==> src/rtl/sbp_pkg.sv <==
// sbp_pkg: shared widths, scheduler state and update-entry types for the SBP lookup head
package sbp_pkg;
  localparam int STAGE_ID_BITS = 6;
  localparam int LOCATION_BITS = 11;
  localparam int ADDR_BITS     = 11;
  localparam int DATA_BITS     = 64;

  typedef enum logic [1:0] {RUN, DRAIN, WRITE} sched_state_t;

  typedef struct packed {
    logic [STAGE_ID_BITS-1:0] stage;
    logic [ADDR_BITS-1:0]     addr;
    logic [DATA_BITS-1:0]     data;
  } upd_entry_t;

  // stage id 0 is the bubble id and ids past the chain address nothing
  function automatic logic stage_ok(input logic [STAGE_ID_BITS-1:0] s, input int n);
    return s != '0 && int'(s) <= n;
  endfunction
endpackage

==> src/rtl/sbp_lookup_scheduler_if.sv <==
// sbp_lookup_scheduler_if: lookup, update, commit, pipeline and stage-write signals of the scheduler
interface sbp_lookup_scheduler_if;
  import sbp_pkg::*;
  logic                                 lk_valid;
  logic                                 lk_ready;
  logic [31:0]                          lk_ip_addr;
  logic                                 upd_valid;
  logic                                 upd_ready;
  logic [STAGE_ID_BITS-1:0]             upd_stage;
  logic [ADDR_BITS-1:0]                 upd_addr;
  logic [DATA_BITS-1:0]                 upd_data;
  logic                                 commit;
  logic                                 commit_done;
  logic                                 busy;
  logic                                 pipe_valid;
  logic [5:0]                           bit_pos;
  logic [STAGE_ID_BITS-1:0]             stage_id;
  logic [LOCATION_BITS-1:0]             location;
  logic [LOCATION_BITS+STAGE_ID_BITS-1:0] result;
  logic [31:0]                          ip_addr;
  logic                                 wr_en;
  logic [STAGE_ID_BITS-1:0]             wr_stage;
  logic [ADDR_BITS-1:0]                 wr_addr;
  logic [DATA_BITS-1:0]                 wr_data;

  modport master (
    output lk_valid, lk_ip_addr, upd_valid, upd_stage, upd_addr, upd_data, commit,
    input  lk_ready, upd_ready, commit_done, busy, pipe_valid, bit_pos, stage_id,
           location, result, ip_addr, wr_en, wr_stage, wr_addr, wr_data
  );

  modport slave (
    input  lk_valid, lk_ip_addr, upd_valid, upd_stage, upd_addr, upd_data, commit,
    output lk_ready, upd_ready, commit_done, busy, pipe_valid, bit_pos, stage_id,
           location, result, ip_addr, wr_en, wr_stage, wr_addr, wr_data
  );
endinterface

==> src/rtl/sbp_sync_fifo.sv <==
// sbp_sync_fifo: show-ahead synchronous FIFO; caller never pushes when full nor pops when empty
module sbp_sync_fifo #(
  parameter int WIDTH = 8,
  parameter int DEPTH = 8
) (
  input  logic                       clk,
  input  logic                       rst,
  input  logic                       push,
  input  logic [WIDTH-1:0]           din,
  input  logic                       pop,
  output logic [WIDTH-1:0]           dout,
  output logic [$clog2(DEPTH+1)-1:0] count
);
  localparam int AW = $clog2(DEPTH);
  localparam int CW = $clog2(DEPTH+1);

  logic [WIDTH-1:0] mem [DEPTH];
  logic [AW-1:0]    wr_ptr, rd_ptr;

  assign dout = mem[rd_ptr];

  // storage needs no reset: clearing the pointers discards the contents
  always_ff @(posedge clk)
    if (push) mem[wr_ptr] <= din;

  // pointers wrap naturally because DEPTH is a power of two
  always_ff @(posedge clk or negedge rst)
    if (!rst) begin
      wr_ptr <= '0;
      rd_ptr <= '0;
      count  <= '0;
    end else begin
      wr_ptr <= wr_ptr + AW'(push);
      rd_ptr <= rd_ptr + AW'(pop);
      count  <= count + CW'(push) - CW'(pop);
    end
endmodule

==> src/rtl/sbp_lookup_scheduler.sv <==
// sbp_lookup_scheduler: admits lookups and commits batched node writes only after the chain drains
module sbp_lookup_scheduler
  import sbp_pkg::*;
#(
  parameter int NUM_STAGES = 24,
  parameter int UPD_DEPTH  = 8
) (
  input logic                   clk,
  input logic                   rst,
  sbp_lookup_scheduler_if.slave bus
);
  localparam int DRAIN_CYCLES = 2*NUM_STAGES+1;
  localparam int CW = $clog2(DRAIN_CYCLES+1);
  localparam int QW = $clog2(UPD_DEPTH+1);

  sched_state_t  state, state_d;
  logic [CW-1:0] drain_cnt, drain_cnt_d;
  logic [QW-1:0] batch_rem, batch_rem_d, fifo_count, count_d;
  logic          accept, push, pop, last_pop, pend;
  upd_entry_t    entry, head;

  assign accept   = bus.lk_valid & bus.lk_ready;
  assign push     = bus.upd_valid & bus.upd_ready;
  assign pop      = state == WRITE;
  assign last_pop = pop & (batch_rem == QW'(1));
  assign count_d  = fifo_count + QW'(push) - QW'(pop);
  assign pend     = state == RUN & (bus.commit | count_d == QW'(UPD_DEPTH));
  assign entry    = '{stage: bus.upd_stage, addr: bus.upd_addr, data: bus.upd_data};

  assign bus.bit_pos  = '0;
  assign bus.location = '0;
  assign bus.result   = '0;
  assign bus.busy     = state != RUN;

  sbp_sync_fifo #(.WIDTH($bits(upd_entry_t)), .DEPTH(UPD_DEPTH)) u_fifo (
    .clk   (clk),
    .rst   (rst),
    .push  (push),
    .din   (entry),
    .pop   (pop),
    .dout  (head),
    .count (fifo_count)
  );

  // next state: the batch size is frozen when leaving RUN so later pushes wait for the next commit
  always_comb begin
    state_d     = state;
    drain_cnt_d = drain_cnt;
    batch_rem_d = batch_rem;
    case (state)
      RUN: if (pend && count_d != '0) begin
        state_d     = DRAIN;
        drain_cnt_d = CW'(DRAIN_CYCLES);
        batch_rem_d = count_d;
      end
      DRAIN: begin
        drain_cnt_d = drain_cnt - CW'(1);
        state_d     = drain_cnt == CW'(1) ? WRITE : DRAIN;
      end
      WRITE: begin
        batch_rem_d = batch_rem - QW'(1);
        state_d     = last_pop ? RUN : WRITE;
      end
      default: state_d = RUN;
    endcase
  end

  // registered FSM state and every registered output
  always_ff @(posedge clk or negedge rst)
    if (!rst) begin
      state           <= RUN;
      drain_cnt       <= '0;
      batch_rem       <= '0;
      bus.lk_ready    <= 1'b0;
      bus.upd_ready   <= 1'b0;
      bus.commit_done <= 1'b0;
      bus.pipe_valid  <= 1'b0;
      bus.stage_id    <= '0;
      bus.ip_addr     <= '0;
      bus.wr_en       <= 1'b0;
      bus.wr_stage    <= '0;
      bus.wr_addr     <= '0;
      bus.wr_data     <= '0;
    end else begin
      state           <= state_d;
      drain_cnt       <= drain_cnt_d;
      batch_rem       <= batch_rem_d;
      bus.lk_ready    <= state_d == RUN;
      bus.upd_ready   <= state_d != WRITE && count_d != QW'(UPD_DEPTH);
      bus.commit_done <= last_pop | (pend & count_d == '0);
      bus.pipe_valid  <= accept;
      bus.stage_id    <= accept ? STAGE_ID_BITS'(1) : '0;
      bus.ip_addr     <= accept ? bus.lk_ip_addr : '0;
      bus.wr_en       <= pop & stage_ok(head.stage, NUM_STAGES);
      bus.wr_stage    <= pop ? head.stage : bus.wr_stage;
      bus.wr_addr     <= pop ? head.addr : bus.wr_addr;
      bus.wr_data     <= pop ? head.data : bus.wr_data;
    end
endmodule
==> src/flat_wrapper.sv <==
// flat-port wrapper written by rule: the top's interface ports become plain ports
module sbp_lookup_scheduler_flat import sbp_pkg::*;
#(
  parameter int NUM_STAGES = 24,
  parameter int UPD_DEPTH  = 8
)
  (clk, rst, bus_lk_valid, bus_lk_ip_addr, bus_upd_valid, bus_upd_stage, bus_upd_addr, bus_upd_data, bus_commit, bus_lk_ready, bus_upd_ready, bus_commit_done, bus_busy, bus_pipe_valid, bus_bit_pos, bus_stage_id, bus_location, bus_result, bus_ip_addr, bus_wr_en, bus_wr_stage, bus_wr_addr, bus_wr_data);
  sbp_lookup_scheduler_if bus_i ();
  input logic clk;
  input logic rst;
  input wire logic [$bits(bus_i.lk_valid)-1:0] bus_lk_valid;
  input wire logic [$bits(bus_i.lk_ip_addr)-1:0] bus_lk_ip_addr;
  input wire logic [$bits(bus_i.upd_valid)-1:0] bus_upd_valid;
  input wire logic [$bits(bus_i.upd_stage)-1:0] bus_upd_stage;
  input wire logic [$bits(bus_i.upd_addr)-1:0] bus_upd_addr;
  input wire logic [$bits(bus_i.upd_data)-1:0] bus_upd_data;
  input wire logic [$bits(bus_i.commit)-1:0] bus_commit;
  output wire logic [$bits(bus_i.lk_ready)-1:0] bus_lk_ready;
  output wire logic [$bits(bus_i.upd_ready)-1:0] bus_upd_ready;
  output wire logic [$bits(bus_i.commit_done)-1:0] bus_commit_done;
  output wire logic [$bits(bus_i.busy)-1:0] bus_busy;
  output wire logic [$bits(bus_i.pipe_valid)-1:0] bus_pipe_valid;
  output wire logic [$bits(bus_i.bit_pos)-1:0] bus_bit_pos;
  output wire logic [$bits(bus_i.stage_id)-1:0] bus_stage_id;
  output wire logic [$bits(bus_i.location)-1:0] bus_location;
  output wire logic [$bits(bus_i.result)-1:0] bus_result;
  output wire logic [$bits(bus_i.ip_addr)-1:0] bus_ip_addr;
  output wire logic [$bits(bus_i.wr_en)-1:0] bus_wr_en;
  output wire logic [$bits(bus_i.wr_stage)-1:0] bus_wr_stage;
  output wire logic [$bits(bus_i.wr_addr)-1:0] bus_wr_addr;
  output wire logic [$bits(bus_i.wr_data)-1:0] bus_wr_data;
  assign bus_i.lk_valid = bus_lk_valid;
  assign bus_i.lk_ip_addr = bus_lk_ip_addr;
  assign bus_i.upd_valid = bus_upd_valid;
  assign bus_i.upd_stage = bus_upd_stage;
  assign bus_i.upd_addr = bus_upd_addr;
  assign bus_i.upd_data = bus_upd_data;
  assign bus_i.commit = bus_commit;
  assign bus_lk_ready = bus_i.lk_ready;
  assign bus_upd_ready = bus_i.upd_ready;
  assign bus_commit_done = bus_i.commit_done;
  assign bus_busy = bus_i.busy;
  assign bus_pipe_valid = bus_i.pipe_valid;
  assign bus_bit_pos = bus_i.bit_pos;
  assign bus_stage_id = bus_i.stage_id;
  assign bus_location = bus_i.location;
  assign bus_result = bus_i.result;
  assign bus_ip_addr = bus_i.ip_addr;
  assign bus_wr_en = bus_i.wr_en;
  assign bus_wr_stage = bus_i.wr_stage;
  assign bus_wr_addr = bus_i.wr_addr;
  assign bus_wr_data = bus_i.wr_data;
  sbp_lookup_scheduler #(.NUM_STAGES(NUM_STAGES), .UPD_DEPTH(UPD_DEPTH)) u_core (.clk(clk), .rst(rst), .bus(bus_i));
endmodule
==> config.mk <==
export PLATFORM = asap7
export DESIGN_NAME = sbp_lookup_scheduler_flat
export DESIGN_NICKNAME = d
export VERILOG_FILES = /design/src/rtl/sbp_pkg.sv /design/src/rtl/sbp_lookup_scheduler_if.sv /design/src/rtl/sbp_sync_fifo.sv /design/src/rtl/sbp_lookup_scheduler.sv /design/src/flat_wrapper.sv
export SDC_FILE = /design/constraint.sdc
export NUM_CORES = 1
export LEC_CHECK = 0
export BUFFER_PORTS_ARGS = -buffer_cell BUFx2_ASAP7_75t_R
export CORE_MARGIN = 2
export CORE_UTILIZATION = 45
export CORNER = TC
export DETAILED_ROUTE_END_ITERATION = 16
export PLACE_DENSITY = 0.71
export RECOVER_POWER = 25
export SLEW_MARGIN = 20
export SYNTH_ARGS = -nofsm -noshare
export SYNTH_HDL_FRONTEND = slang
export SYNTH_HIERARCHICAL = 1
export SYNTH_MINIMUM_KEEP_SIZE = 0
export SYNTH_SLANG_ARGS = --single-unit
==> constraint.sdc <==
# times in ps, capacitances in fF
create_clock -name clk -period 1150 [get_ports clk]
set_input_delay 0 -clock clk [delete_from_list [all_inputs] [get_ports clk]]
set_output_delay 0 -clock clk [all_outputs]
set_load 10 [all_outputs]
==> summary.md, run 1 <==
| Metric | Value |
|---|---|
| Compound-cell area share of the yosys netlist | 20.87% |
| Die height | 37.70 um |
| Gate Count Post-Synth | 3934 |
| Area post-placement | 519.2 um^2 |
| DR DRC count | 0 |
| Hold EP | u_core/bus.ip_addr[31]$_DFF_PN0_ |
| Reg2Reg Depth | 9 |
| CP endpoint kind | register |
| Wire length of the first global-routing pass | 17.45 mm |
| Crit path largest cell delay | 109 ps |
| DIE AREA | 1421 um^2 |
| Die X | 37.70 um |
| Hold Crit Class | in2reg |
| Core area | 1126 um^2 |
| CTS root buffer | BUFx8 |
| Number of global-route vias before repair | 32782 |
| Congestion Overflow GR | 0 |
| Slew @ Worst Pin | 244.0 ps |
| # H-tree levels | 2 |
| Fill cells | 5786 |
| Routed length per instance | 2.204 um |
| Status | finished clean |
| Post-synthesis adder-cell area fraction | 0.07990% |
| Global-route usage over all layers | 9.296% |
| Slowest-stage cell, CP | FAx1 |
| WL final | 11.36 mm |
| Xor-xnor portion of the synthesized cell area | 0.3453% |
| Critical Path RT | 1231 ps |
| First DRT Iteration DRCs | 974 |
| Critical path buffers and inverters | 2 |
| Final critical-path share of the clock period | 48.08% |
| Setup TNS | 0 ps |
| Worst R2R Setup Slack | 597 ps |
| Critical-path maximum fanout | 85 |
| Worst slack at placement | 601.1 ps |
| Worst r2r dst | u_core/batch_rem[3]$_DFFE_PN0P_ |
| Fin area | 593.1 um^2 |
| Relative slew slack | 23.74% |
| Share of synthesized registers carrying an async set or reset | 17.77% |
| Post-DRT Antenna Nets | 0 |
| P&R area growth vs syn | 16.08% |
| #FFs+latches synth | 788 |
| Port-buffer cells | 237 |
| Via Count | 35944 |
| Delay-heaviest family, CP | compound AO/OA/AOI/OAI gates |
| Most frequent cell on the critical path | OAI21x1 |
| I/O pin total | 277 |
| Hold_sp | bus_lk_valid |
| Worst hold stages | 5 |
| Largest net degree at the start of global routing | 155 |
| Antenna diodes | 0 |
| Worst setup margin | 597.1 ps |
| Synth Warn # | 34 |
| Pwr Density | 6771 nW/um^2 |
| TritonRoute pass-1 iters | 4 |
| Post-synth top flop | DFFHQNx1 |
| CTS tree | done |
| GP Congestion | 0.5343 |
| Critical path class | reg2reg |
| Largest area contributor in the netlist | DFFHQNx1 |
| Post-Syn Area per Cell | 0.1299 um^2 |
| IR drop worst, VDD | 2.038 mV |
| RSZ-0062 raised after global routing | false |
| Final Max Slew Viols | 0 |
| Setup crit start kind | register |
| Cell chain of the critical path | BUFx6f > INVx1 > OA211x2 > OAI21x1 > FAx1 > OR5x1 > OA221x2 > OAI21x1 > AO22x1 |
| Final Hold Fails | 0 |
| Final setup viols | 0 |
| Commonest non-fill, non-tap cell in the layout | BUFx2 |
| Post-synthesis simple-gate area fraction | 21.43% |
| Worst EP arrival | 634 ps |
| Number of buffers created by CTS | 45 |
| Min Tclk post-route | 552.9 ps |
| Clock sink count | 788 |
| Max Cap Viol | 0 |
| Clock transition at the registers of the reported paths | 18 ps |
| Synth area leaders | DFFHQNx1 (37%), AO21x1 (12%), DFFASRHQNx1 (10%) |
| Site Rows | 124 |
| Share of cells above drive strength 1 | 31.41% |
| P_leak | 0.4816 uW |
| Yosys top cell area share | 36.98% |
| Clock Latency Late Sink | 102 ps |
| Largest family of logic cells by synthesized area | simple AND/OR/NAND/NOR gates |
| Starting Density | 45.36% |
| Cell Area, Synth | 510.9 um^2 |
| Sequential cell area | 242.0 um^2 |
| Reg-to-reg startpoint | u_core/state[0]$_DFF_PN0_ |
| Most frequent cells in the layout | BUFx2 (952), AO21x1 (728), DFFHQNx1 (648) |
| Number of vias per cell | 6.975 |
| HPWL Detailed | 6.075 mm |
| Fin nets | 4925 |
| Multi-input logic area | 218.3 um^2 |
| Clk buf depth | 3 |
| Setup Fix Bufs, Post-CTS | 0 |
| Distinct cells, synth | 38 |
| Skew final | 11.06 ps |
| Max Clock Freq | 1809 MHz |
| Sequential-to-total area share from yosys stat | 47.37% |
## worst max-delay path by stage
stage                                                  to                            from  slack, ps  depth (start not counted)
final                     u_core/batch_rem[3]$_DFFE_PN0P_       u_core/state[0]$_DFF_PN0_        597                          9
after global routing      u_core/batch_rem[3]$_DFFE_PN0P_       u_core/state[0]$_DFF_PN0_        582                          9
after CTS                 u_core/batch_rem[3]$_DFFE_PN0P_       u_core/state[0]$_DFF_PN0_        600                          9
after detailed placement  u_core/batch_rem[3]$_DFFE_PN0P_       u_core/state[0]$_DFF_PN0_        601                          9
after global placement    u_core/batch_rem[3]$_DFFE_PN0P_       u_core/state[0]$_DFF_PN0_        608                          9
after floorplan           u_core/drain_cnt[3]$_DFFE_PN0P_  u_core/bus.upd_ready$_DFF_PN0_        688                         10
## flip-flops by register name, summed over array words and instances (netlist names), 2 cells and up
signal                count
u_core/u_fifo/count       4
u_core/batch_rem          4
u_core/drain_cnt          6
u_core/u_fifo/rd_ptr      3
u_core/bus.wr_addr       11
u_core/bus.wr_data       64
u_core/bus.ip_addr       32
u_core/bus.wr_stage       6
u_core/u_fifo/wr_ptr      3
u_core/u_fifo/mem       648
u_core/state              2
## stage by stage
stage | power, uW | util [%] | instances | hold WS [ps]
finish | 4016 | 52.65 | 5153 | 7.097
global route | 4146 | 52.65 | 5153 | 2.186
CTS | 4019 | 52.49 | 5147 | 0.1068
detailed placement | 3287 | 46.10 | 4360 | 19.75
global placement | 3274 | 46.10 | 4360 | 19.58
floorplan | 3136 | - | 4110 | -21.16
## cell usage after synthesis (2+ instances only)
library cell and number:
BUFx2 171, AO32x1 2, NAND2x1 331, BUFx3 79, DFFHQNx1 648, AO21x1 728
BUFx4f 42, AO22x1 3, AND4x1 12, AOI21x1 5, INVx1 466, TIEHIx1 2
INVx2 5, AND3x1 121, OA21x2 11, XNOR2x2 7, OA211x2 327, AO21x2 9
FAx1 2, BUFx6f 35, OR3x1 11, OR4x1 82, OR5x1 3, DFFASRHQNx1 140
OAI21x1 9, NOR2x1 575, AND5x1 2, OR2x2 2, AND2x2 92, XOR2x2 4
## worst min-delay path, delay by kind of cell
family / cells / cell delay [ps]
buffers and inverters: 4 / 97
and+or+nand+nor: 1 / 27
## cells by family after synthesis
kind of cell               count (synthesis)
and+or+nand+nor                         1233
xor gates and xnor gates                  11
DFF                                      788
AOI/OAI and AO/OA                       1097
adders and majority gates                  2
other                                      3
buffers and inverters                    800
## layout make-up
class | instances | share of cell area [%]
flip-flops and latches | 788 | 40.81
multi-input cells | 2343 | 36.81
repair buffers | 977 | 12.55
inverters | 471 | 3.486
clock buffers | 75 | 3.316
well taps | 311 | 1.529
tie cells | 179 | 1.320
clock inverters | 9 | 0.1770
## power by group
group | switching [uW] | total, uW | leakage [uW] | internal (uW)
Clock | 292 | 654 | 0.0314 | 362
Sequential | 269 | 1790 | 0.172 | 1520
Combinational | 783 | 1570 | 0.278 | 786
## timing repair
action / CTS / global route
hold endpoints to repair: 746 / 0
hold buffers: 703 / 0
gates resized for setup: 0 / 0
## metal layers
layer,routed length [um],global-route usage [%],vias up
M7,0,0,-
M6,0,0,0
M5,239,1.465,0
M4,823,1.447,265
M3,5651,19.64,1665
M2,4644,22.36,19651
M1,-,-,14363
Note: power is estimated with default switching activity, not from simulation.
==> run 2: changes to the inputs <==
--- a/config.mk
+++ b/config.mk
@@ -5,12 +5,13 @@
 export SDC_FILE = /design/constraint.sdc
 export NUM_CORES = 1
 export LEC_CHECK = 0
+export ABC_AREA = 1
 export BUFFER_PORTS_ARGS = -buffer_cell BUFx2_ASAP7_75t_R
 export CORE_MARGIN = 2
 export CORE_UTILIZATION = 45
 export CORNER = TC
 export DETAILED_ROUTE_END_ITERATION = 16
-export PLACE_DENSITY = 0.71
+export PLACE_DENSITY = 0.74
 export RECOVER_POWER = 25
 export SLEW_MARGIN = 20
 export SYNTH_ARGS = -nofsm -noshare
==> constraint.sdc (replaced) <==
# times in ps, capacitances in fF
create_clock -name clk -period 490 [get_ports clk]
set_input_delay 0 -clock clk [delete_from_list [all_inputs] [get_ports clk]]
set_output_delay 0 -clock clk [all_outputs]
set_load 10 [all_outputs]
==> summary.md, run 2 <==
| Metric | Value |
|---|---|
| Status | finished, violations left (was finished clean) |
| Failing checks | slew limit |
| Min Tclk post-route | 461.2 ps (was 552.9 ps) |
| Global-route usage over all layers | 9.066% (was 9.296%) |
| Critical-path maximum fanout | 6 (was 85) |
| Cell Area, Synth | 545.8 um^2 (was 510.9 um^2) |
| Hold_sp | bus_upd_data[31] (was bus_lk_valid) |
| Fin nets | 4810 (was 4925) |
| DR DRC count | 0 (unchanged) |
| GP Congestion | 0.5353 (was 0.5343) |
| Setup Fix Bufs, Post-CTS | 0 (unchanged) |
| Sequential-to-total area share from yosys stat | 44.35% (was 47.37%) |
| Commonest non-fill, non-tap cell in the layout | BUFx2 (unchanged) |
| GR peak layer | M2 (unchanged) |
| GR Util M4 | 1.455% (was 1.447%) |
| Starting Density | 45.48% (was 45.36%) |
| Final Hold Fails | 0 (unchanged) |
| RSZ-0062 raised after global routing | false (unchanged) |
| Final setup viols | 0 (unchanged) |
| Final core occ | 51.63% (was 52.65%) |
| Worst R2R Setup Slack | 29 ps (was 597 ps) |
| Share of cells above drive strength 1 | 37.65% (was 31.41%) |
| First DRT Iteration DRCs | 622 (was 974) |
| P&R area growth vs syn | 13.52% (was 16.08%) |
| Slew @ Worst Pin | 344.9 ps (was 244.0 ps) |
| IR drop worst, VDD | 4.446 mV (was 2.038 mV) |
| Pwr Density | 13080 nW/um^2 (was 6771 nW/um^2) |
| Largest registers | u_core/u_fifo/mem (648), u_core/bus.wr_data (64), u_core/bus.ip_addr (32) (unchanged) |
| Post-synth top cells | DFFHQNx1 (648), NAND2x1 (503), NOR2x1 (342) (was AO21x1 (728), DFFHQNx1 (648), NOR2x1 (575)) |
| Max Cap Viol | 0 (unchanged) |
| Gate Count Post-Synth | 3881 (was 3934) |
| Clk buf depth | 3 (unchanged) |
| #FFs+latches synth | 788 (unchanged) |
| DIE AREA | 1507 um^2 (was 1421 um^2) |
| Yosys top cell area share | 34.62% (was 36.98%) |
| Setup crit start kind | register (unchanged) |
| Share of synthesized registers carrying an async set or reset | 17.77% (unchanged) |
| Top-count cell post-synth | DFFHQNx1 (was AO21x1) |
| CTS root buffer | BUFx8 (unchanged) |
| HPWL Detailed | 6.540 mm (was 6.075 mm) |
| Hold EP | u_core/u_fifo/mem[5][31]$_DFFE_PP_ (was u_core/bus.ip_addr[31]$_DFF_PN0_) |
| Largest net degree at the start of global routing | 214 (was 155) |
| Largest reg by FF count | u_core/u_fifo/mem (unchanged) |
| Number of vias per cell | 7.193 (was 6.975) |
| Relative slew slack | -7.790% (was 23.74%) |
| Worst hold stages | 7 (was 5) |
| Skew final | 10.56 ps (was 11.06 ps) |
| Number of global-route vias before repair | 33308 (was 32782) |
| Reg2Reg Depth | 12 (was 9) |
| Max Clock Freq | 2168 MHz (was 1809 MHz) |
| TritonRoute pass-1 iters | 6 (was 4) |
| Sequential group share of total power | 46.6% (was 44.6%) |
| Synth area leaders | DFFHQNx1 (35%), DFFASRHQNx1 (9.7%), NAND2x1 (8.1%) (was DFFHQNx1 (37%), AO21x1 (12%), DFFASRHQNx1 (10%)) |
| Final Max Slew Viols | 69 (was 0) |
| Routed length per instance | 2.306 um (was 2.204 um) |
| Sw Share | 30.94% (was 33.49%) |
| Die height | 38.83 um (was 37.70 um) |
| Synth Warn # | 34 (unchanged) |
| Clock transition at the registers of the reported paths | 18 ps (about the same) |
| Critical path class | reg2reg (unchanged) |
| Setup TNS | 0 ps (unchanged) |
| I/O pin total | 277 (unchanged) |
| Clock Latency Late Sink | 100 ps (was 102 ps) |
| Combinational Power Share | 36.1% (was 39.1%) |
| # H-tree levels | 2 (unchanged) |
| Clk network pwr share | 17.2% (was 16.3%) |
| Via Count | 36283 (was 35944) |
| Internal power | 5596 uW (was 2670 uW) |
| Core area | 1200 um^2 (was 1126 um^2) |
| Worst EP arrival | 544 ps (was 634 ps) |
| Critical Path RT | 572 ps (was 1231 ps) |
| Most frequent cells in the layout | BUFx2 (936), DFFHQNx1 (648), NAND2x1 (504) (was BUFx2 (952), AO21x1 (728), DFFHQNx1 (648)) |
| Post-Syn Area per Cell | 0.1406 um^2 (was 0.1299 um^2) |
| Hold Crit Class | in2reg (unchanged) |
| Die X | 38.83 um (was 37.70 um) |
| CP startpoint | u_core/state[1]$_DFF_PN0_ (was u_core/state[0]$_DFF_PN0_) |
| Port-buffer cells | 237 (unchanged) |
| Reg-to-reg startpoint | u_core/state[1]$_DFF_PN0_ (was u_core/state[0]$_DFF_PN0_) |
| Site Rows | 128 (was 124) |
| WL final | 11.63 mm (was 11.36 mm) |
| P_leak | 0.5130 uW (was 0.4816 uW) |
| Max FFs per register | 648 (unchanged) |
| Number of buffers created by CTS | 42 (was 45) |
| Congestion Overflow GR | 0 (unchanged) |
| Wire length of the first global-routing pass | 18.19 mm (was 17.45 mm) |
| Final critical-path share of the clock period | 94.12% (was 48.08%) |
| CP endpoint kind | register (unchanged) |
| M3 GRT Util | 18.61% (was 19.64%) |
| Clock sink count | 788 (unchanged) |
| Worst r2r dst | u_core/drain_cnt[0]$_DFFE_PN0P_ (was u_core/batch_rem[3]$_DFFE_PN0P_) |
| Fill cells | 5725 (was 5786) |
| Post-synth top flop | DFFHQNx1 (unchanged) |
| Antenna diodes | 0 (unchanged) |
| GR Util M2 | 22.49% (was 22.36%) |
| CTS tree | done (unchanged) |
| Post-DRT Antenna Nets | 0 (unchanged) |
| Distinct cells, synth | 37 (was 38) |
| Sw power | 2507 uW (was 1345 uW) |
| Largest area contributor in the netlist | DFFHQNx1 (unchanged) |
==> run 2: cell count changes after synthesis, sizes merged, moves of 225 or more <==
cell	before	now
AO21	737	491
INV	471	152
OAI21	9	262
OA21	11	328
OA211	327	0
NOR2	576	351
==> run 2: cells by family (layout without fill, tap and decap cells) <==
kind of cell	Yosys count	after routing	share of synthesized area (%)
adder cells (fa/ha/maj)	2	2	0.07480
buffers and inverters	568	1234	8.421
other	3	179	0.02404
AND/OR/NAND/NOR	1087	1087	17.73
AO/OA/AOI/OAI	1419	1419	28.99
XOR/XNOR	14	14	0.4114
flip-flops	788	788	44.35
==> run 2: worst max path at each step <==
stage,slack [ps],end,depth (start not counted)
floorplan,38,u_core/drain_cnt[1]$_DFFE_PN0P_,14
global placement,37,u_core/drain_cnt[3]$_DFFE_PN0P_,12
detailed placement,25,u_core/drain_cnt[0]$_DFFE_PN0P_,12
CTS,31,u_core/drain_cnt[3]$_DFFE_PN0P_,12
global route,5,u_core/drain_cnt[2]$_DFFE_PN0P_,12
finish,29,u_core/drain_cnt[0]$_DFFE_PN0P_,12
==> run 2: metal layers <==
layer / vias up / routed length (um) / share of wire (%)
M5: 0 / 243 / 2.1
M4: 222 / 894 / 7.7
M2: 20108 / 4828 / 42
M3: 1775 / 5667 / 49
M6: 0 / 0 / 0
M1: 14178 / - / -
M7: - / 0 / 0
==> run 2: through the flow <==
step                      std cells  instance area, um^2  total power [uW]  setup slack [ps]  hold slack (ps)
after floorplan                4057                553.5              6428             37.84           -21.16
after global placement         4272                550.9              6527             36.72           -2.117
after detailed placement       4272                550.9              6555             24.79           -2.269
after CTS                      5041                619.6              8114             31.04          0.01193
after global routing           5044                619.5              8359             5.462            2.106
final                          5044                619.5              8103             28.79            10.58
==> run 2: area by class of cell <==
cell class                      count  area (um^2)  share of cell area (%)
Inverter                          152        7.144                   1.153
Sequential cell                   788        242.0                   39.07
Clock buffer                       60        16.34                   2.638
Tie cell                          179        7.829                   1.264
Tap cell                          321        9.360                   1.511
Timing Repair Buffer             1005        77.42                   12.50
Multi-Input combinational cell   2522        257.5                   41.57
Clock inverter                     17        1.895                  0.3059
==> run 2: what timing repair did <==
action,in CTS,in global routing
endpoints found under the setup margin,0,0
resized for setup,0,0
hold buffers,692,2
endpoints found under the hold margin,815,3
==> run 2: worst max-delay path: stages (launching register included) <==
cell	delay, ps
DFFASRHQNx1	90
INVx4	23
NAND2x2	22
NAND2x2	24
AO21x1	35
FAx1	82
INVx1	27
OAI21x1	17
AOI21x1	22
AOI21x1	16
OAI21x1	42
NAND2x2	23
AOI21x1	16
==> run 2: power groups by stage <==
| stage | registers [uW] | clock network [uW] | logic, uW |
|---|---|---|---|
| global route | 3820 | 1460 | 3070 |
| global placement | 3840 | 0 | 2680 |
| CTS | 3780 | 1410 | 2920 |
| finish | 3780 | 1400 | 2930 |
| detailed placement | 3850 | 0 | 2710 |
| floorplan | 3800 | 0 | 2630 |
==> run 3: changes to the inputs <==
--- a/config.mk
+++ b/config.mk
@@ -7,7 +7,7 @@
 export LEC_CHECK = 0
 export ABC_AREA = 1
 export BUFFER_PORTS_ARGS = -buffer_cell BUFx2_ASAP7_75t_R
-export CORE_MARGIN = 2
+export CORE_MARGIN = 1
 export CORE_UTILIZATION = 45
 export CORNER = TC
 export DETAILED_ROUTE_END_ITERATION = 16
==> summary.md, run 3 (same netlist as run 2, synthesis figures left out) <==
| Metric | Value |
|---|---|
| Sequential cell area | 242.0 um^2 (unchanged) |
| Worst R2R Setup Slack | 26 ps (was 29 ps) |
| Congestion Overflow GR | 0 (unchanged) |
| Cts hold-fix bufs | 711 (was 692) |
| CTS root buffer | BUFx8 (unchanged) |
| Fin nets | 4826 (was 4810) |
| Core area | 1202 um^2 (was 1200 um^2) |
| End of the critical path | u_core/drain_cnt[3]$_DFFE_PN0P_ (was u_core/drain_cnt[0]$_DFFE_PN0P_) |
| Reg2Reg Depth | 12 (unchanged) |
| Placed Cells | 4269 (was 4272) |
| P&R area growth vs syn | 13.97% (was 13.52%) |
| First DRT Iteration DRCs | 682 (was 622) |
| WL M2 | 4.633 mm (was 4.828 mm) |
| Max Clock Freq | 2155 MHz (was 2168 MHz) |
| Starting Density | 45.41% (was 45.48%) |
| Share of cells above drive strength 1 | 37.90% (was 37.65%) |
| # H-tree levels | 2 (unchanged) |
| Delay-heaviest family, CP | compound AO/OA/AOI/OAI gates (unchanged) |
| Multi-input logic area | 257.5 um^2 (unchanged) |
| Port-buffer cells | 237 (unchanged) |
| Critical Path RT | 570 ps (was 572 ps) |
| Largest net degree at the start of global routing | 118 (was 214) |
| I/O pin total | 277 (unchanged) |
| Slowest-stage cell, CP | DFFASRHQNx1 (unchanged) |
| IR drop worst, VDD | 4.696 mV (was 4.446 mV) |
| Largest reg by FF count | u_core/u_fifo/mem (unchanged) |
| Hold Slack | 11.52 ps (was 10.58 ps) |
| Clock Latency Late Sink | 104 ps (was 100 ps) |
| Hold Crit Class | in2reg (unchanged) |
| Number of global-route vias before repair | 33724 (was 33308) |
| Final setup viols | 0 (unchanged) |
| Routed length per instance | 2.251 um (was 2.306 um) |
| Antenna diodes | 0 (unchanged) |
| Crit path largest cell delay | 93 ps (was 90 ps) |
| TritonRoute pass-1 iters | 4 (was 6) |
| P_leak | 0.5171 uW (was 0.5130 uW) |
| HPWL Detailed | 6.263 mm (was 6.540 mm) |
| CP endpoint kind | register (unchanged) |
| Via Count | 36408 (was 36283) |
| Critical path buffers and inverters | 2 (unchanged) |
| Setup crit start kind | register (unchanged) |
| Wire length of the first global-routing pass | 17.75 mm (was 18.19 mm) |
| DR DRC count | 0 (unchanged) |
| Worst EP arrival | 544 ps (about the same) |
| Commonest non-fill, non-tap cell in the layout | BUFx2 (unchanged) |
| Max FFs per register | 648 (unchanged) |
| WL final | 11.40 mm (was 11.63 mm) |
| Number of buffers created by CTS | 43 (was 42) |
| Clk buf depth | 3 (unchanged) |
| Final Max Slew Viols | 0 (was 69) |
| Skew final | 12.38 ps (was 10.56 ps) |
| Fin area | 622.0 um^2 (was 619.5 um^2) |
| CP startpoint | u_core/state[1]$_DFF_PN0_ (unchanged) |
| CTS tree | done (unchanged) |
| Min Tclk post-route | 463.9 ps (was 461.2 ps) |
| WP depth | 12 (unchanged) |
| Critical path class | reg2reg (unchanged) |
| Final core occ | 51.75% (was 51.63%) |
| Global-route usage over all layers | 9.947% (was 9.066%) |
| Pwr Density | 13130 nW/um^2 (was 13080 nW/um^2) |
| GP Congestion | 0.5426 (was 0.5353) |
| Reg-to-reg startpoint | u_core/state[1]$_DFF_PN0_ (unchanged) |
| Number of vias per cell | 7.192 (was 7.193) |
| Status | finished clean (was finished, violations left) |
| Non-filler instance count after layout | 5062 (was 5044) |
| Most frequent cells in the layout | BUFx2 (954), DFFHQNx1 (648), NAND2x1 (504) (was BUFx2 (936), DFFHQNx1 (648), NAND2x1 (504)) |
| Hold_sp | bus_lk_valid (was bus_upd_data[31]) |
| Post-DRT Antenna Nets | 0 (unchanged) |
| Site Rows | 128 (unchanged) |
| Final critical-path share of the clock period | 94.68% (was 94.12%) |
| Setup Fix Bufs, Post-CTS | 0 (unchanged) |
| Critical-path maximum fanout | 6 (unchanged) |
| Final Hold Fails | 0 (unchanged) |
| Worst r2r dst | u_core/drain_cnt[3]$_DFFE_PN0P_ (was u_core/drain_cnt[0]$_DFFE_PN0P_) |
| Setup TNS | 0 ps (unchanged) |
| DIE AREA | 1356 um^2 (was 1507 um^2) |
| Cell chain of the critical path | INVx4 > NAND2x2 > NAND2x2 > AO21x1 > FAx1 > AOI21x1 > OAI21x1 > NOR2x2 > INVx2 > AOI21x1 > NOR2x2 > OAI21x1 (was INVx4 > NAND2x2 > NAND2x2 > AO21x1 > FAx1 > INVx1 > OAI21x1 > AOI21x1 > AOI21x1 > OAI21x1 > NAND2x2 > AOI21x1) |
| Clock sink count | 788 (unchanged) |
| Slew @ Worst Pin | 278.0 ps (was 344.9 ps) |
| M4 WL | 870 um (was 894 um) |
| Die X | 36.83 um (was 38.83 um) |
| RSZ-0062 raised after global routing | false (unchanged) |
| Die height | 36.83 um (was 38.83 um) |
| Relative slew slack | 13.12% (was -7.790%) |
| Largest registers | u_core/u_fifo/mem (648), u_core/bus.wr_data (64), u_core/bus.ip_addr (32) (unchanged) |
| Max Cap Viol | 0 (unchanged) |
| Clock transition at the registers of the reported paths | 23 ps (was 18 ps) |
| CTS resizes | 0 (unchanged) |
| M3 WL | 5.612 mm (was 5.667 mm) |
| Fill cells | 5887 (was 5725) |
| Area post-placement | 550.9 um^2 (about the same) |
-- run 3: cell types whose count changed in the layout (fill, tap and decap cells not counted), sizes merged --
cell,previous run,this run
INV,167,164
BUF,1065,1086
-- run 3: report_power, final --
part,leakage [uW],internal [uW],switching [uW]
Sequential,0.168,3200,581
Clock,0.0290,769,686
Combinational,0.320,1680,1250
Total,0.517,5650,2510
-- run 3: tightest hold or removal path: cells and delay by family --
family	cells	cell delay, ps
and+or+nand+nor	1	31
buffers and inverters	4	101
-- run 3: how the worst min path moves through the flow --
| stage | to | slack, ps | cells past startpoint |
|---|---|---|---|
| after detailed placement | u_core/bus.ip_addr[10]$_DFF_PN0_ | 20 | 2 |
| after floorplan | u_core/batch_rem[0]$_DFFE_PN0P_ | -21 | 0 |
| after global placement | u_core/bus.ip_addr[5]$_DFF_PN0_ | 20 | 2 |
| after CTS | u_core/bus.ip_addr[0]$_DFF_PN0_ | 0.04 | 5 |
| after global routing | u_core/bus.ip_addr[20]$_DFF_PN0_ | 3 | 5 |
| final | u_core/bus.ip_addr[20]$_DFF_PN0_ | 12 | 5 |
-- run 3: per-stage QoR --
| stage | worst slack [ps] | total power [uW] |
|---|---|---|
| after floorplan | 37.84 | 6428 |
| after global placement | 34.84 | 6532 |
| after detailed placement | 28.20 | 6561 |
| after CTS | 29.50 | 8178 |
| after global routing | 5.841 | 8423 |
| final | 26.06 | 8166 |
-- run 3: layout make-up --
| cell class | instances | share of cell area (%) |
|---|---|---|
| Multi-Input combinational cell | 2522 | 41.40 |
| Sequential cell | 788 | 38.91 |
| Timing Repair Buffer | 1020 | 12.65 |
| Clock buffer | 66 | 2.832 |
| Tap cell | 321 | 1.505 |
| Tie cell | 179 | 1.259 |
| Inverter | 152 | 1.149 |
| Clock inverter | 14 | 0.2907 |
-- run 3: routing by layer --
metal  global-route usage (%)  up-vias  share of wire (%)
M1                          -    14212                  -
M2                      24.26    20131                 41
M3                      20.69     1832                 49
M4                      1.613      233                7.6
M7                          0        -                  0
M5                      1.703        0                2.4
M6                          0        0                  0
